### src/rtl/game_tick_pkg.sv
// Shared types and constants for the game tick receiver.
package game_tick_pkg;

   typedef enum logic [1:0] {
      IDLE = 2'd0,
      REQ  = 2'd1,
      GAP  = 2'd2
   } state_t;

   localparam int unsigned MAX_PENDING = 3;

endpackage : game_tick_pkg

### src/rtl/pulse_edge_sync.sv
// Three-flop synchronizer that flags every transition of an asynchronous input.
module pulse_edge_sync (
   input  logic clk,
   input  logic resetn,
   input  logic d,
   output logic edge_o
);

   logic s1;
   logic s2;
   logic s3;

   always_ff @(posedge clk or negedge resetn) begin
      if (!resetn) begin
         s1 <= 1'b0;
         s2 <= 1'b0;
         s3 <= 1'b0;
      end else begin
         s1 <= d;
         s2 <= s1;
         s3 <= s2;
      end
   end

   // Both edges count; s2/s3 are already metastability-clean.
   assign edge_o = s2 ^ s3;

endmodule : pulse_edge_sync

### src/rtl/game_tick_receiver.sv
// Turns timebase transitions into divided game steps, queued and offered over req/ack.
module game_tick_receiver
   import game_tick_pkg::*;
#(
   parameter int unsigned TICK_W = 16,
   parameter int unsigned DIV_W  = 3
) (
   input  logic              clk,
   input  logic              resetn,
   input  logic              enable,
   input  logic              pulse_in,
   input  logic [DIV_W-1:0]  divide,
   input  logic              step_ack,
   output logic              step_req,
   output logic [TICK_W-1:0] tick_count,
   output logic [1:0]        pending,
   output logic              overrun
);

   logic             tick;
   logic             step_gen;
   logic             step_take;
   logic [DIV_W-1:0] div_cnt;
   state_t           state;

   pulse_edge_sync u_sync (
      .clk    (clk),
      .resetn (resetn),
      .d      (pulse_in),
      .edge_o (tick)
   );

   // A step is produced on a tick that completes the divide period; one is consumed leaving IDLE.
   always_comb begin
      step_gen  = 1'b0;
      step_take = 1'b0;
      if (enable) begin
         step_gen  = tick && (div_cnt >= divide);
         step_take = (state == IDLE) && (pending != 2'd0);
      end
   end

   // Tick counter and divider.
   always_ff @(posedge clk or negedge resetn) begin
      if (!resetn) begin
         tick_count <= '0;
         div_cnt    <= '0;
      end else if (!enable) begin
         tick_count <= '0;
         div_cnt    <= '0;
      end else if (tick) begin
         tick_count <= tick_count + TICK_W'(1);
         if (div_cnt >= divide) begin
            div_cnt <= '0;
         end else begin
            div_cnt <= div_cnt + DIV_W'(1);
         end
      end
   end

   // Saturating step queue; overrun is sticky until resetn and survives enable low.
   always_ff @(posedge clk or negedge resetn) begin
      if (!resetn) begin
         pending <= 2'd0;
         overrun <= 1'b0;
      end else if (!enable) begin
         pending <= 2'd0;
      end else begin
         unique case ({step_gen, step_take})
            2'b10: begin
               if (pending == 2'(MAX_PENDING)) begin
                  overrun <= 1'b1;
               end else begin
                  pending <= pending + 2'd1;
               end
            end
            2'b01:   pending <= pending - 2'd1;
            default: ;
         endcase
      end
   end

   // Handshake FSM; GAP enforces two low cycles between consecutive requests.
   always_ff @(posedge clk or negedge resetn) begin
      if (!resetn) begin
         state    <= IDLE;
         step_req <= 1'b0;
      end else if (!enable) begin
         state    <= IDLE;
         step_req <= 1'b0;
      end else begin
         unique case (state)
            IDLE: begin
               if (pending != 2'd0) begin
                  state    <= REQ;
                  step_req <= 1'b1;
               end
            end
            REQ: begin
               if (step_ack) begin
                  state    <= GAP;
                  step_req <= 1'b0;
               end
            end
            GAP: begin
               state    <= IDLE;
               step_req <= 1'b0;
            end
            default: begin
               state    <= IDLE;
               step_req <= 1'b0;
            end
         endcase
      end
   end

endmodule : game_tick_receiver

### config.mk
export PLATFORM = ihp-sg13g2
export DESIGN_NAME = game_tick_receiver
export DESIGN_NICKNAME = d
export VERILOG_FILES = /design/src/rtl/game_tick_pkg.sv /design/src/rtl/pulse_edge_sync.sv /design/src/rtl/game_tick_receiver.sv
export SDC_FILE = /design/constraint.sdc
export NUM_CORES = 1
export LEC_CHECK = 0
export ABC_AREA = 1
export BUFFER_PORTS_ARGS = -buffer_cell sg13g2_buf_2
export CAP_MARGIN = 15
export CORE_UTILIZATION = 45
export DETAILED_ROUTE_END_ITERATION = 10
export MAX_ROUTING_LAYER = Metal4
export PLACE_DENSITY = 0.78
export SKIP_CTS_REPAIR_TIMING = 1
export SLEW_MARGIN = 20
export SYNTH_ARGS = -nofsm -noshare
export SYNTH_HDL_FRONTEND = slang
export SYNTH_SLANG_ARGS = --single-unit
### constraint.sdc
create_clock -name clk -period 1.35 [get_ports clk]
set_input_delay 0.0675 -clock clk [delete_from_list [all_inputs] [get_ports clk]]
set_output_delay 0.0675 -clock clk [all_outputs]
set_load 0.02 [all_outputs]
==> results.toml, run 1 <==
[status]
run_status = "finished, final reports clean"

[clock_tree]
clkTransAtPathRegs_ns = 0.05
cts_made_buffers = 5
insertion_delay_ns = 0.19
clk_path_buf_depth = 2
htree_levels = 2
cts_tree = "done"
clock-sinks = 27
clock-root-buffer = "buf_4"

[routing]
avgViaCountPerCell = 5.58
dr_total_vias = 1088
metal3_wirelength_um = 1590
drcViolationCount = 0
wl_metal2_um = 2300
dr_wl_metal4_um = 65
dr.first_iter.drc_count = 51
finalWirelength_um = 3960
dr.pass1.iters = 4
antenna_left = 0
post_drt_wl_per_cell_um = 20.3

[yosys]
syn_area_per_cell_um2 = 15.7
synth_comb_area_leader = "simple AND/OR/NAND/NOR gates"
ys_seq_elements = 27
yosys-top-cells-count = "dfrbpq_1 (27), nor2_1 (26), inv_1 (22)"
yosysUniqueCellTypes = 21
yosys.area.top_type_share_pct = 58.1
netlist_instances = 145
syn_nets = 153
seq_area_frac_synth_pct = 58.1
syn-cell-area_um2 = 2280
yosysMostFrequentCell = "dfrbpq_1"
ys.flop_type = "dfrbpq_1"
muxShareOfSynthArea_pct = 0
synth_xor_area_share_pct = 0.638
synth_area_leaders = "dfrbpq_1 (58%), nor2_1 (8.3%), nor3_1 (6.0%)"
synth_compound_area_share_pct = 5.10
synth_top_cell_by_area = "dfrbpq_1"
yosys_warnings = 1
synth-simple-area-share_pct = 30.5

[timing]
finalCriticalPeriod_ns = 1.34
rsz0062_at_grt = "yes"
worst_pin_slew_ns = 0.230
setup_violations = 0
hold-worst-slack_ns = 0.0227
clock_skew_ns = 0.000884
slew_viol_final = 0
hold_violations = 0
setup_tns_ns = 0
max_freq_mhz = 747
slew_headroom_pct = 90.8
drv_fanout = 0
period_share_pct = 99.1

[finish]
stdcell_area_um2 = 2760
nFillCells = 269
seq_area_um2 = 1330
finalNetCount = 204
fin_util_pct = 57.4
antennaDiodeCount = 0
multi_input_area_um2 = 847
drive_gt1_share_pct = 23.1
syn_to_final_growth_pct = 21.2
stdcell_count = 195

[global_routing]
gr-total-overflow = 0
antenna_found_initial = 0
track_usage_pct = 7.37
grt_max_degree = 9
grt_pass1_wl_um = 6400
grt_pass1_vias = 1055

[critical_path]
worstPathRequired_ns = 1.43
cp-start-kind = "flop"
arrival_ns = 1.42
r2r-end = "tick_count[15]"
endpoint_kind = "flop"
path_class = "flop to flop"
rrSetupSlack_ns = 0.01
rr_startpoint = "u_sync.s2"
reg2reg_depth = 9
cp_max_fo = 4

[floorplan]
core_area_um2 = 4800
start_util_pct = 47.4
die-area_um2 = 11300
io_pins = 28
tap_cells = 0
num_rows = 18
fp.dieW_um = 106
die_y_um = 106

[hold_path]
hold_depth = 2
min_from = "step_ack"
whs_endpoint = "state[0]"
hold_path.class = "input port to flop"

[place]
io_buffer_count = 27
dpl_cell_area_um2 = 2580
dpl.cell_count = 180
gp_congestion = 0.607
dpl.hpwl_um = 3010

[pwr]
swShare_pct = 22.0
comb_power_share_pct = 17.3
ir_worst_vdd_mv = 5.02
internal-power_mw = 1.50
power_frac_seq_pct = 66.8
p_leak_nw = 140
p_switching_uw = 423
cellPowerDensity_nw_per_um2 = 698
power_frac_clock_pct = 15.9

[flow_run]
maxCapViolCount = 0
flip-flops by register name, indices dropped and copies added, names as in the netlist:
name / count
pending: 2
u_sync.s1: 1
u_sync.s2: 1
tick_count: 16
state: 2
div_cnt: 3
overrun: 1
u_sync.s3: 1
cell families after synthesis:
group | after synthesis
AO/OA/AOI/OAI | 12
XOR/XNOR | 1
buffers and inverters | 23
flip-flops | 27
AND/OR/NAND/NOR | 82
layer usage:
layer	GRT usage [%]	up-vias	share of wire, %
Metal2	14.6	485	58
Metal4	0	0	1.6
Metal5	-	-	0
Metal3	7.48	20	40
Metal1	-	583	-
per-stage QoR:
step	setup WS, ns	power, mW
4_1_cts	-0.00299	1.92
3_3_place_gp	0.0944	1.60
5_1_grt	-0.111	2.01
3_5_place_dp	0.0123	1.62
6_report	0.0122	1.93
2_1_floorplan	0.0270	1.49
worst max-delay path, cell delays in order, from the launching register on:
cell and delay, ns:
dfrbpq_1 0.19, xnor2_1 0.13, nor2_2 0.08, nand3_1 0.15, nor3_2 0.13, nand3_1 0.15, nor3_2 0.18, nand2_2 0.09
nand2b_2 0.03, nor2b_2 0.09
power groups by stage:
| stage | Sequential (mW) | Clock, mW | Combinational (mW) |
|---|---|---|---|
| floorplan | 1.34 | 0 | 0.152 |
| global placement | 1.29 | 0 | 0.305 |
| detailed placement | 1.30 | 0 | 0.322 |
| CTS | 1.29 | 0.309 | 0.324 |
| global route | 1.30 | 0.343 | 0.374 |
| finish | 1.29 | 0.307 | 0.332 |
final cells by class:
type | instances | share of cell area [%]
multi-input cells | 95 | 30.7
clock inverters | 1 | 0.197
repair buffers | 45 | 13.9
clock buffers | 5 | 2.63
flip-flops and latches | 27 | 48.2
inverters | 22 | 4.34
how the worst max path moves through the flow:
stage | start | cells past startpoint | endpoint
after floorplan | tick_count[0] | 9 | tick_count[15]
after global placement | tick_count[4] | 9 | tick_count[15]
after detailed placement | tick_count[3] | 9 | tick_count[15]
after CTS | tick_count[3] | 9 | tick_count[15]
after global routing | u_sync.s2 | 9 | tick_count[15]
final | u_sync.s2 | 9 | tick_count[15]
cell usage in the layout (no fill, tap or decap), drive strengths merged:
master       netlist  layout
nor3              17      17
a21oi              5       5
nand2             19      19
a21o               1       1
o21ai              4       4
inv               22      23
dlygate4sd3        0       1
buf                1      49
and2               2       2
nor2              27      27
nand3              8       8
xnor2              1       1
nor2b              3       3
dfrbpq            27      27
nand2b             5       5
nand3b             1       1
a22oi              2       2
Power figures use the tool's default switching activity.
==> inputs of run 2 (changes only) <==
--- a/config.mk
+++ b/config.mk
@@ -5,13 +5,13 @@
 export SDC_FILE = /design/constraint.sdc
 export NUM_CORES = 1
 export LEC_CHECK = 0
-export ABC_AREA = 1
 export BUFFER_PORTS_ARGS = -buffer_cell sg13g2_buf_2
 export CAP_MARGIN = 15
 export CORE_UTILIZATION = 45
 export DETAILED_ROUTE_END_ITERATION = 10
 export MAX_ROUTING_LAYER = Metal4
-export PLACE_DENSITY = 0.78
+export PLACE_DENSITY = 0.77
+export SETUP_SLACK_MARGIN = 0.02
 export SKIP_CTS_REPAIR_TIMING = 1
 export SLEW_MARGIN = 20
 export SYNTH_ARGS = -nofsm -noshare
==> results.toml, run 2 <==
[status]
run_status = "finished, final reports clean"

[pwr]
cellPowerDensity_nw_per_um2 = 549
total_power_mw = 1.51
ir_worst_vdd_mv = 3.66
p_leak_nw = 143

[global_routing]
antenna_found_initial = 0
gr-total-overflow = 0
grt_pass1_wl_um = 6720
grt_pass1_vias = 1111
grt_max_degree = 9
track_usage_pct = 7.46

[critical_path]
endpoint_kind = "flop"
cp_slowest_cell = "dfrbpq_1"
crit_buf_inv = 1
cp-start-kind = "flop"
path_class = "flop to flop"
slowest_delay_ns = 0.23
worstPathRequired_ns = 1.43
cp_max_fo = 8
critPathTopFamily = "simple AND/OR/NAND/NOR gates"
cpMostUsedCell = "nand4_1"
path_cells = "nand4_1, buf_1, nor3_2, nand4_1, mux2_1"
arrival_ns = 1.22

[finish]
drive_gt1_share_pct = 19.2
final_cell_mix = "dfrbpq_1 (27), buf_2 (27), nor2_1 (14)"
nFillCells = 278
antennaDiodeCount = 0
seq_area_um2 = 1320
finalNetCount = 181
largest_reg_flops = 16
top_register = "tick_count"
stdcell_count = 172
reg.largest.list = "tick_count (16), div_cnt (3)"
multi_input_area_um2 = 969
syn_to_final_growth_pct = 15.6

[timing]
setup_violations = 0
hold-worst-slack_ns = 0.0823
slew_viol_final = 0
slew_headroom_pct = 87.4
rsz0062_at_grt = "no"
finalCriticalPeriod_ns = 1.14
clock_skew_ns = 0.00552
max_freq_mhz = 876
drv_fanout = 0
worst_pin_slew_ns = 0.316
period_share_pct = 84.6
hold_violations = 0
setup_tns_ns = 0

[floorplan]
die_y_um = 108
io_pins = 28
num_rows = 18
tap_cells = 0
start_util_pct = 48.6
fp.dieW_um = 108
core_area_um2 = 4900
die-area_um2 = 11600

[clock_tree]
clock-sinks = 27
cts_tree = "done"
insertion_delay_ns = 0.20
htree_levels = 2
cts_made_buffers = 5
clock-root-buffer = "buf_4"
clkTransAtPathRegs_ns = 0.05
clk_path_buf_depth = 2

[yosys]
yosys.area.top_type_share_pct = 55.6
yosysMostFrequentCell = "dfrbpq_1"
yosys-top-cells-count = "dfrbpq_1 (27), nor2_1 (14), inv_1 (10)"
synth_area_leaders = "dfrbpq_1 (56%), xnor2_1 (4.9%), nor2_1 (4.3%)"
ys_seq_elements = 27
yosysUniqueCellTypes = 28
netlist_instances = 133
syn_nets = 141
syn_area_per_cell_um2 = 17.9
seq_area_frac_synth_pct = 55.6
syn-cell-area_um2 = 2380
yosys_warnings = 1
ys.flop_type = "dfrbpq_1"
synth_top_cell_by_area = "dfrbpq_1"

[hold_path]
hold_path.class = "input port to async pin"

[flow_run]
maxCapViolCount = 0

[place]
gp_congestion = 0.607
io_buffer_count = 27
dpl.hpwl_um = 3190
dpl.cell_count = 165

[routing]
post_drt_wl_per_cell_um = 23.7
drcViolationCount = 0
dr.pass1.iters = 4
finalWirelength_um = 4070
antenna_left = 0
avgViaCountPerCell = 6.25
dr_total_vias = 1075
dr.first_iter.drc_count = 94
[run 2: cell count changes in the layout (fill, tap and decap cells not counted), sizes merged, moves of 3 or more]
cell	change
nor3	-11
inv	-12
nand2	-13
and2	+3
xnor2	+7
nor2	-13
buf	-8
xor2	+5
nand4	+5
nor4	+3
a221oi	+4
[run 2: area by class of cell]
class,instances,share of cell area [%]
Sequential cell,27,48.1
Multi-Input combinational cell,92,35.2
Timing Repair Buffer,37,11.9
Clock buffer,5,2.64
Inverter,10,1.98
Clock inverter,1,0.198
[run 2: worst paths after layout]
| kind | from | to | slack (ns) | cells past startpoint |
|---|---|---|---|---|
| worst min-delay path | resetn | tick_count[8] | 0.08 | 1 |
| min in group clk | step_ack | state[0] | 0.08 | 3 |
| worst max register to register | tick_count[0] | tick_count[15] | 0.21 | 5 |
| worst max-delay path | tick_count[0] | tick_count[15] | 0.21 | 5 |
| max in group asynchronous | resetn | tick_count[0] | 0.99 | 2 |
| worst min register to register | u_sync.s1 | u_sync.s2 | 0.20 | 0 |
[run 2: kinds of logic after synthesis]
group / share of synthesized area, %
xor gates and xnor gates: 7.93
and+or+nand+nor: 23.0
AOI/OAI and AO/OA: 8.31
DFF: 55.6
muxes: 1.53
buffers and inverters: 3.66
[run 2: where the power goes]
part	internal, mW	switching (mW)
Sequential	1.10	0.0142
Clock	0.139	0.163
Combinational	0.0352	0.0568
[run 2: layer usage]
metal	wire, um	share of wire [%]	global-route usage, %
Metal3	1800	44	8.30
Metal2	2180	53	13.8
Metal4	89	2.2	0
Metal5	0	0	-
[run 2: metrics by stage]
step                      area, um^2  setup slack (ns)  util, %
final                           2750             0.208     56.1
after global routing            2750            0.0939     56.1
after CTS                       2730             0.213     55.8
after detailed placement        2660             0.230     54.2
after global placement          2660             0.264     54.2
after floorplan                 2380             0.284        -
==> inputs of run 3 (changes only) <==
==> constraint.sdc (replaced) <==
create_clock -name clk -period 1.1 [get_ports clk]
set_input_delay 0.055 -clock clk [delete_from_list [all_inputs] [get_ports clk]]
set_output_delay 0.055 -clock clk [all_outputs]
set_load 0.02 [all_outputs]
==> results.toml, run 3 (same netlist as run 2, synthesis figures left out) <==
[status]
run_status = "finished, final reports clean"

[global_routing]
grt_max_degree = 9
grt_pass1_wl_um = 6900
antenna_found_initial = 0
grt_pass1_vias = 1144
track_usage_pct = 7.59
gr-total-overflow = 0

[floorplan]
io_pins = 28
tap_cells = 0
core_area_um2 = 4900
num_rows = 18
fp.dieW_um = 108
die_y_um = 108
start_util_pct = 48.6
die-area_um2 = 11600

[pwr]
internal-power_mw = 1.57
power_frac_clock_pct = 20.3
power_frac_seq_pct = 73.3
p_switching_uw = 295
total_power_mw = 1.87
cellPowerDensity_nw_per_um2 = 647
ir_worst_vdd_mv = 8.63
p_leak_nw = 141
swShare_pct = 15.8
comb_power_share_pct = 6.4

[place]
io_buffer_count = 27
gp_congestion = 0.610
dpl.cell_count = 171
dpl.hpwl_um = 3100

[finish]
syn_to_final_growth_pct = 21.3
antennaDiodeCount = 0
drive_gt1_share_pct = 25.1
stdcell_count = 183
top_register = "tick_count"
largest_reg_flops = 16
final_common_cell = "buf_2"
finalNetCount = 192
reg.largest.list = "tick_count (16), div_cnt (3)"
final_cell_mix = "buf_2 (30), dfrbpq_1 (21), buf_1 (17)"
nFillCells = 254
fin_util_pct = 58.9

[critical_path]
path_class = "flop to flop"
arrival_ns = 1.09
cp-start-kind = "flop"
endpoint_kind = "flop"
cp_max_fo = 7
worstPathRequired_ns = 1.18

[timing]
clock_skew_ns = 0.00432
hold-worst-slack_ns = 0.0690
drv_fanout = 0
max_freq_mhz = 990
setup_violations = 0
finalCriticalPeriod_ns = 1.01
rsz0062_at_grt = "yes"
worst_pin_slew_ns = 0.246
slew_headroom_pct = 90.2
setup_tns_ns = 0
slew_viol_final = 0
period_share_pct = 91.8
hold_violations = 0

[clock_tree]
htree_levels = 2
clkTransAtPathRegs_ns = 0.05
clk_path_buf_depth = 2
clock-sinks = 27
cts_made_buffers = 5
insertion_delay_ns = 0.20
cts_tree = "done"
clock-root-buffer = "buf_4"

[flow_run]
maxCapViolCount = 0

[routing]
avgViaCountPerCell = 6.13
finalWirelength_um = 4130
antenna_left = 0
post_drt_wl_per_cell_um = 22.6
dr.pass1.iters = 4
drcViolationCount = 0
dr_total_vias = 1122
dr.first_iter.drc_count = 65

[hold_path]
hold_path.class = "input port to flop"
==> run 3: changes by cell type in the layout (fill, tap and decap cells not counted), sizes merged <==
cell | previous run | this run
buf | 41 | 52
==> run 3: final timing paths <==
kind	start	to	slack (ns)	depth (start not counted)
worst max-delay path	tick_count[2]	tick_count[14]	0.09	5
worst min-delay path	step_ack	state[0]	0.07	3
worst max register to register	tick_count[2]	tick_count[14]	0.09	5
worst min register to register	u_sync.s1	u_sync.s2	0.20	0
max in group asynchronous	resetn	pending[1]	0.71	2
min in group asynchronous	resetn	tick_count[11]	0.09	1
==> run 3: power by group through the flow <==
stage | Clock [mW] | Sequential [mW] | Combinational (mW)
2_1_floorplan | 0 | 1.39 | 0.0537
3_3_place_gp | 0 | 1.38 | 0.111
3_5_place_dp | 0 | 1.38 | 0.114
4_1_cts | 0.391 | 1.36 | 0.115
5_1_grt | 0.427 | 1.37 | 0.136
6_report | 0.378 | 1.37 | 0.120
==> run 3: area by class of cell <==
| class | count | area, um^2 | area share, % |
|---|---|---|---|
| flip-flops and latches | 27 | 1330 | 46.2 |
| clock buffers | 5 | 72.6 | 2.52 |
| inverters | 10 | 54.4 | 1.89 |
| repair buffers | 48 | 412 | 14.3 |
| clock inverters | 1 | 5.44 | 0.189 |
| multi-input cells | 92 | 1010 | 34.9 |
==> run 3: metrics by stage <==
step,instance area [um^2],setup slack [ns]
global route,2880,0.0152
CTS,2780,0.0109
finish,2880,0.0898
global placement,2700,0.0300
detailed placement,2700,0.0283
floorplan,2380,0.0342
==> run 3: worst max-delay path, cell delays in order (launching register included) <==
cell	delay, ns
dfrbpq_2	0.21
nand4_1	0.11
buf_2	0.13
or4_1	0.21
or3_1	0.17
a21oi_2	0.06
==> run 3: per-layer routing <==
layer / GRT usage (%) / wire length, um
Metal2: 13.2 / 2130
Metal3: 9.08 / 1860
Metal4: 0 / 138
Metal5: - / 0
